$ cat src/rtl/match_scheduler_pkg.sv
// Shared types and frame constants for the binary template-matching controller.
package match_scheduler_pkg;

    typedef enum logic [1:0] {
        ST_IDLE  = 2'd0,
        ST_RUN   = 2'd1,
        ST_FLUSH = 2'd2,
        ST_DONE  = 2'd3
    } state_t;

    localparam int unsigned COLS    = 40;
    localparam int unsigned ROWS    = 100;
    localparam int unsigned THRESH  = 3600;
    localparam int unsigned XMAX    = 639;
    localparam int unsigned YMAX    = 479;
    localparam int unsigned SCORE_W = 12;
    localparam int unsigned HIT_W   = 16;
    localparam int unsigned COL_W   = 7;
    localparam int unsigned POS_W   = 10;
    localparam int unsigned CNT_W   = 6;

    // Side-band fields carried alongside the column score through stage 1.
    typedef struct packed {
        logic             valid;
        logic             mark;
        logic [POS_W-1:0] x;
        logic [POS_W-1:0] y;
    } col_tag_t;

endpackage

$ cat src/rtl/match_scheduler_col_popcount.sv
// Stage 1: XNOR popcount of one template/image column pair, registered when enabled.
module match_scheduler_col_popcount
    import match_scheduler_pkg::*;
#(
    parameter int unsigned N     = ROWS,
    parameter int unsigned OUT_W = COL_W
) (
    input  logic             clk,
    input  logic             rst,
    input  logic             en,
    input  logic [N-1:0]     tarray,
    input  logic [N-1:0]     iarray,
    output logic [OUT_W-1:0] col_score
);

    logic [N-1:0]     match_bits;
    logic [OUT_W-1:0] count_c;

    assign match_bits = ~(tarray ^ iarray);

    always_comb begin
        count_c = '0;
        for (int i = 0; i < int'(N); i++) begin
            count_c = count_c + OUT_W'(match_bits[i]);
        end
    end

    always_ff @(posedge clk or negedge rst) begin
        if (!rst) begin
            col_score <= '0;
        end else if (en) begin
            col_score <= count_c;
        end
    end

endmodule

$ cat src/rtl/match_scheduler.sv
// Frame controller: drives the line buffer, accumulates 40-column window scores,
// tracks the best window and hit count, and hands the result to the host.
module match_scheduler
    import match_scheduler_pkg::*;
#(
    parameter int unsigned COLS   = match_scheduler_pkg::COLS,
    parameter int unsigned ROWS   = match_scheduler_pkg::ROWS,
    parameter int unsigned THRESH = match_scheduler_pkg::THRESH,
    parameter int unsigned XMAX   = match_scheduler_pkg::XMAX,
    parameter int unsigned YMAX   = match_scheduler_pkg::YMAX
) (
    input  logic               clk,
    input  logic               rst,
    input  logic               start,
    input  logic               hold,
    output logic               lb_ena,
    input  logic               lb_valid,
    input  logic [POS_W-1:0]   lb_xpos,
    input  logic [POS_W-1:0]   lb_ypos,
    input  logic               lb_mark,
    input  logic [ROWS-1:0]    tarray,
    input  logic [ROWS-1:0]    iarray,
    output logic               busy,
    output logic               result_valid,
    input  logic               result_ack,
    output logic [SCORE_W-1:0] best_score,
    output logic [POS_W-1:0]   best_x,
    output logic [POS_W-1:0]   best_y,
    output logic [HIT_W-1:0]   hit_count
);

    state_t state;
    state_t next_state;

    logic sampled_c;
    logic frame_end_c;
    logic start_c;
    logic flush_cnt;

    col_tag_t         s1_tag;
    logic             s1_vld;
    logic [COL_W-1:0] col_score;

    logic [SCORE_W-1:0] acc;
    logic [CNT_W-1:0]   col_cnt;
    logic               allvalid;

    logic close_c;
    logic eligible_c;

    // State register
    always_ff @(posedge clk or negedge rst) begin
        if (!rst) begin
            state <= ST_IDLE;
        end else begin
            state <= next_state;
        end
    end

    // Next-state logic
    always_comb begin
        next_state = state;
        unique case (state)
            ST_IDLE:  if (start)       next_state = ST_RUN;
            ST_RUN:   if (frame_end_c) next_state = ST_FLUSH;
            ST_FLUSH: if (flush_cnt)   next_state = ST_DONE;
            ST_DONE:  if (result_ack)  next_state = ST_IDLE;
            default:                   next_state = ST_IDLE;
        endcase
    end

    // Line-buffer enable is only released while running and not held
    always_comb begin
        lb_ena = 1'b1;
        if (state == ST_RUN) begin
            lb_ena = hold;
        end
    end

    assign sampled_c   = ~lb_ena;
    assign frame_end_c = sampled_c && (lb_xpos == POS_W'(XMAX)) && (lb_ypos == POS_W'(YMAX));
    assign start_c     = (state == ST_IDLE) && start;

    // Two-cycle drain: first cycle retires the last column, second closes the trailing window
    always_ff @(posedge clk or negedge rst) begin
        if (!rst) begin
            flush_cnt <= 1'b0;
        end else begin
            flush_cnt <= (state == ST_FLUSH) && !flush_cnt;
        end
    end

    always_ff @(posedge clk or negedge rst) begin
        if (!rst) begin
            busy         <= 1'b0;
            result_valid <= 1'b0;
        end else begin
            busy         <= (next_state == ST_RUN) || (next_state == ST_FLUSH);
            result_valid <= (next_state == ST_DONE);
        end
    end

    match_scheduler_col_popcount #(
        .N     (ROWS),
        .OUT_W (COL_W)
    ) u_col_popcount (
        .clk       (clk),
        .rst       (rst),
        .en        (sampled_c),
        .tarray    (tarray),
        .iarray    (iarray),
        .col_score (col_score)
    );

    // Stage-1 side-band; s1_vld marks a fresh column for exactly one stage-2 cycle
    always_ff @(posedge clk or negedge rst) begin
        if (!rst) begin
            s1_vld <= 1'b0;
            s1_tag <= '0;
        end else begin
            s1_vld <= sampled_c;
            if (sampled_c) begin
                s1_tag <= '{valid: lb_valid, mark: lb_mark, x: lb_xpos, y: lb_ypos};
            end
        end
    end

    assign close_c    = (s1_vld && s1_tag.mark) || ((state == ST_FLUSH) && flush_cnt);
    assign eligible_c = close_c && (col_cnt == CNT_W'(COLS)) && allvalid;

    // Stage 2: window accumulation and best/hit tracking
    always_ff @(posedge clk or negedge rst) begin
        if (!rst) begin
            acc        <= '0;
            col_cnt    <= '0;
            allvalid   <= 1'b0;
            best_score <= '0;
            best_x     <= '0;
            best_y     <= '0;
            hit_count  <= '0;
        end else if (start_c) begin
            acc        <= '0;
            col_cnt    <= '0;
            allvalid   <= 1'b0;
            best_score <= '0;
            best_x     <= '0;
            best_y     <= '0;
            hit_count  <= '0;
        end else if (close_c) begin
            if (eligible_c && (acc > best_score)) begin
                best_score <= acc;
                best_x     <= s1_tag.x;
                best_y     <= s1_tag.y;
            end
            if (eligible_c && (acc >= SCORE_W'(THRESH)) && (hit_count != '1)) begin
                hit_count <= hit_count + HIT_W'(1);
            end
            if (s1_vld) begin
                acc      <= SCORE_W'(col_score);
                col_cnt  <= CNT_W'(1);
                allvalid <= s1_tag.valid;
            end else begin
                acc      <= '0;
                col_cnt  <= '0;
                allvalid <= 1'b0;
            end
        end else if (s1_vld) begin
            acc      <= acc + SCORE_W'(col_score);
            col_cnt  <= (col_cnt == '1) ? col_cnt : col_cnt + CNT_W'(1);
            allvalid <= allvalid & s1_tag.valid;
        end
    end

endmodule

$ cat config.mk
export PLATFORM = asap7
export DESIGN_NAME = match_scheduler
export DESIGN_NICKNAME = d
export VERILOG_FILES = /design/src/rtl/match_scheduler_pkg.sv /design/src/rtl/match_scheduler_col_popcount.sv /design/src/rtl/match_scheduler.sv
export SDC_FILE = /design/constraint.sdc
export NUM_CORES = 1
export LEC_CHECK = 0
export BUFFER_PORTS_ARGS = -buffer_cell BUFx2_ASAP7_75t_R
export CAP_MARGIN = 25
export CORE_MARGIN = 0.75
export CORE_UTILIZATION = 59
export CORNER = TC
export CTS_BUF_LIST = BUFx8_ASAP7_75t_R
export DETAILED_ROUTE_END_ITERATION = 7
export HOLD_SLACK_MARGIN = 5.0
export PLACE_DENSITY_LB_ADDON = 0.15
export SETUP_SLACK_MARGIN = 50.0
export SLEW_MARGIN = 20
export SYNTH_ARGS = -nofsm -noshare
export SYNTH_HDL_FRONTEND = slang
export SYNTH_SLANG_ARGS = --single-unit
$ cat constraint.sdc
# times in ps, capacitances in fF
create_clock -name clk -period 1760 [get_ports clk]
set_input_delay 352 -clock clk [delete_from_list [all_inputs] [get_ports clk]]
set_output_delay 352 -clock clk [all_outputs]
set_load 0.5 [all_outputs]
[After elaboration in Yosys (flattened, before gate mapping)]
Cells that the tools add are included.
Storage, ports and cells
  logic and storage cells: 190
  register bits: 102
  output and inout port bits: 51
Operators by class
  magnitude comparators: 2
  bitwise operators: 4
  add/sub/neg operators: 102
  equality and inequality tests: 12
  multiplexer cells: 31
  reductions and logical operators: 22
Operator list (count)
  $add 7x1->7: 98
  $not 100->100: 1
  $xor 100x100->100: 1
  $mux 12: 6
  $mux 10: 6
  $mux 16: 3
  $mux 6: 4
  $add 16x1->16 const B: 1
  $ne 16x16->1 const B: 1
  $add 12x7->12: 1
  $eq 6x6->1 const B: 2
  $ge 12x12->1 const B: 1
  $gt 12x12->1: 1
  $logic_and 1x1->1: 11
  $eq 10x10->1 const B: 1
  $eq 10x9->1 const B: 1
  $eq 2x2->1 const B: 4
  $mux 2: 4
  $pmux 2 s4: 1
  $mux 7: 1
  $add 6x1->6 const B: 1
  $mux 1: 6
  $reduce_and 2->1: 3
  $reduce_bool 2->1: 3
  9 further kinds: 11

[Longest topological paths before layout]
  word-level depth: 101
  mapped depth: 29
  mapped depth without buffers: 29

[Hierarchy]
From an unflattened synthesis, not the netlist that was laid out.
Second synthesis, totals
  cell total of the unflattened synthesis: 973
  area, all modules: 134.209 sq um
Modules (own cells, without submodules)
  match_scheduler: area an instance 82.523 sq um, instances 1, sequential area each 36.013 sq um, cells each 564
  match_scheduler_col_popcount: area an instance 51.686 sq um, instances 1, sequential area each 2.654 sq um, cells each 409

[Worst setup path before layout]
No wires, ideal clock.
  kind: input-to-reg
  start: in iarray[0]
  end: reg u_col_popcount.col_score[6]
  setup time: 18.8 ps
  buffers on the path: 0
  arrival time: 1219.3 ps
  cell stages on the path: 29
  setup slack: 521.9 ps
  data required time: 1741.2 ps
  cells stage by stage: XOR2x2 -> XNOR2x2 -> FAx1 -> INVx1 -> FAx1 -> INVx1 -> FAx1 -> INVx1 -> FAx1 -> INVx1 -> FAx1 -> INVx1 -> FAx1 -> INVx1 -> FAx1 -> INVx1 -> FAx1 -> INVx1 -> FAx1 -> INVx1 -> FAx1 -> INVx1 -> FAx1 -> MAJx2 -> MAJx2 -> MAJx2 -> MAJx2 -> NAND2x1 -> OA21x2
On the way
  cells in the longest elaborated chain, start to end: 101
Ends and longest elaborated chain
  from (decl): line match_scheduler.sv:22  | input logic [ROWS-1:0] iarray,
  $xor 100x100->100: line match_scheduler_col_popcount.sv:19  | assign match_bits = ~(tarray ^ iarray);
  $not 100->100: line match_scheduler_col_popcount.sv:19
  $add 1x1->2: line match_scheduler_col_popcount.sv:24  | count_c = count_c + OUT_W'(match_bits[i]);
  $add 7x1->7 (98 in series): line match_scheduler_col_popcount.sv:24
  to (signal assigned): line match_scheduler_col_popcount.sv:32  | col_score <= count_c;
  to (decl): line match_scheduler_col_popcount.sv:13  | output logic [OUT_W-1:0] col_score
No other way between the ends.
A chain may end at the register's enable or synchronous reset.

[Final worst setup path]
Ends and elaborated chain as after synthesis.

==> reports/metrics.cfg <==
[logic_synthesis]
async_flop_share = 1.000
ys_ff_latch = 102
syn-cell-area_um2 = 124.6
avgSynthCellArea_um2 = 0.1440
synth.yosys.warnings = 1
netlist_instances = 865
synth_cell_types = 38
ys_seq_area_frac = 0.3104
ys.flop_type = DFFASRHQNx1

[floorplanning]
die_x_um = 16.03
io_pins = 278
rows = 53
die_h_um = 16.03
core_area_um2 = 207.1
initial_core_util = 0.6015
die_area_um2 = 257.0

[timing]
hold_viol_final = 0
timing.slew.headroom = 0.2613
post-route-min-period_ps = 1253
clock_skew_ps = 5.356
setup_viol = 0
fin_crit_sh = 0.7117
fmax_ghz = 0.7983
tns_ps = 0
layout_setup_ws_ps = 507.4
tightest_slew_ps = 236.4
slew_violations = 0
rsz0062_at_grt = no

[global_routing]
grt_pass1_wl_um = 3860
overflow = 0
grt_usage = 0.1117
grt_max_degree = 53
first_global_vias = 8957

[cts]
htree_levels = 3
path_clk_slew_ps = 20
clk_latency_ps = 57
ctsHoldBuffers = 0
cts_num_sinks = 102
cts-root-buf = BUFx8
clock_path_buffers = 2
postCtsSetupRepairBufs = 0
cts_tree = built
cts-buffers-inserted = 9
cts_resized = 0

[final_layout]
diodes = 0
postLayoutCoreUtil = 0.7382
fillers = 1072
layout_commonest_cell = BUFx2
syn_to_final_growth_pct = 22.72
regArea_um2 = 38.67
final_area_um2 = 152.9
drive_gt1_frac = 0.4193
nets = 1544
multi_input_area_um2 = 75.10
final_cell_mix = BUFx2, INVx1, XNOR2x2

[critical_path]
worst_path_max_delay_cell = FAx1
cp-end-kind = flop
rr_worst_depth = 14
start_kind = input port
r2r_slack_ps = 1247
cp.required_ps = 1797
crit_start = iarray[0]
critical_path.endpoint = u_col_popcount.col_score[6]
cp.arrival_ps = 1290
r2r-start = acc[0]
reg2reg_to = acc[11]
critPathKind = input port to flop
path_max_fanout = 3
crit_top_cell = FAx1
crit_path_max_incr_delay_ps = 64

[routing]
drc = 0
wl_m4_um = 272
wl_per_cell_um = 1.690
dr.pass1.iters = 4
wl_m2_um = 689
num_vias = 8421
ant_nets = 0
finalWirelength_um = 2263
wl_m3_um = 1138
drtIter0Drc = 240
viasPerCell = 6.289

[status]
status = finished, final reports clean

[placed_design]
hpwl_um = 1965
gp_congestion = 0.5539
place.port_buffers = 277
place_worst_setup_slack_ps = 439.2
placed_area_um2 = 150.3

[worst_hold_path]
holdPathStages = 1
hold_path.class = flop to flop

[flow_run]
drv_cap = 0

## state kept, by name (all words and copies together), names as in the netlist
| signal | flops |
|---|---|
| result_valid | 1 |
| state | 2 |
| flush_cnt | 1 |
| busy | 1 |
| best_x | 10 |
| hit_count | 16 |
| s1_vld | 1 |
| u_col_popcount.col_score | 7 |
| col_cnt | 6 |
| best_y | 10 |
| acc | 12 |
| best_score | 12 |
| allvalid | 1 |
| s1_tag | 22 |
## how the worst min path moves through the flow
stage,end,startpoint
2_1_floorplan,hit_count[15],hit_count[15]
3_5_place_dp,hit_count[15],hit_count[15]
4_1_cts,hit_count[15],hit_count[15]
6_report,hit_count[15],hit_count[15]
3_3_place_gp,best_x[8],best_x[8]
5_1_grt,hit_count[15],hit_count[15]
## cells in the mapped netlist (all sizes together), types with 12 or more instances
| cell type | number | area share |
|---|---|---|
| AND2 | 26 | 0.019 |
| AND3 | 18 | 0.013 |
| AO21 | 37 | 0.026 |
| AOI221 | 33 | 0.054 |
| BUF | 30 | 0.019 |
| DFFASRHQN | 102 | 0.31 |
| FA | 89 | 0.15 |
| INV | 192 | 0.067 |
| MAJ | 13 | 0.014 |
| NAND2 | 32 | 0.022 |
| NOR2 | 37 | 0.026 |
| OA21 | 13 | 0.011 |
| OAI21 | 12 | 0.011 |
| OR3 | 20 | 0.014 |
| XNOR2 | 105 | 0.14 |
| XOR2 | 40 | 0.051 |
## logic make-up (layout without fill, tap and decap cells)
kind of cell / count (synthesis) / count (layout) / share of synthesized area
XOR/XNOR: 145 / 145 / 0.1868
buffers and inverters: 222 / 489 / 0.08638
AO/OA/AOI/OAI: 127 / 127 / 0.1357
flip-flops: 102 / 102 / 0.3104
adder cells (fa/ha/maj): 102 / 102 / 0.1595
AND/OR/NAND/NOR: 166 / 166 / 0.1209
other: 1 / 102 / 0.0003511
## stage by stage
step                      std cells  hold WS (ps)
after floorplan                 966         59.44
after global placement         1323         62.27
after detailed placement       1323         62.12
after CTS                      1339         61.54
after global routing           1339         64.01
final                          1339         60.87
## routing by layer
metal	track usage	part of all wire	vias up
M5	0.05179	0.072	0
M7	0	0	-
M4	0.04826	0.12	154
M3	0.2298	0.50	556
M2	0.2198	0.30	4566
M6	0	0	0
M1	-	-	3145
## worst max-delay path: cells and delay by family
| family | cells | cell delay [ps] |
|---|---|---|
| AO/OA/AOI/OAI | 1 | 27 |
| XOR/XNOR | 2 | 77 |
| adder cells (fa/ha/maj) | 15 | 605 |
| buffers and inverters | 11 | 216 |
| AND/OR/NAND/NOR | 1 | 10 |
## layout make-up
type / instances / area share
Sequential cell: 102 / 0.2529
Tap cell: 106 / 0.02022
Clock inverter: 7 / 0.006581
Multi-Input combinational cell: 540 / 0.4913
Inverter: 192 / 0.05503
Timing Repair Buffer: 281 / 0.1345
Tie cell: 102 / 0.02918
Clock buffer: 9 / 0.01030
Power is not shown: default switching activity piles up to over one toggle a cycle in this logic, so the estimate is an artifact.
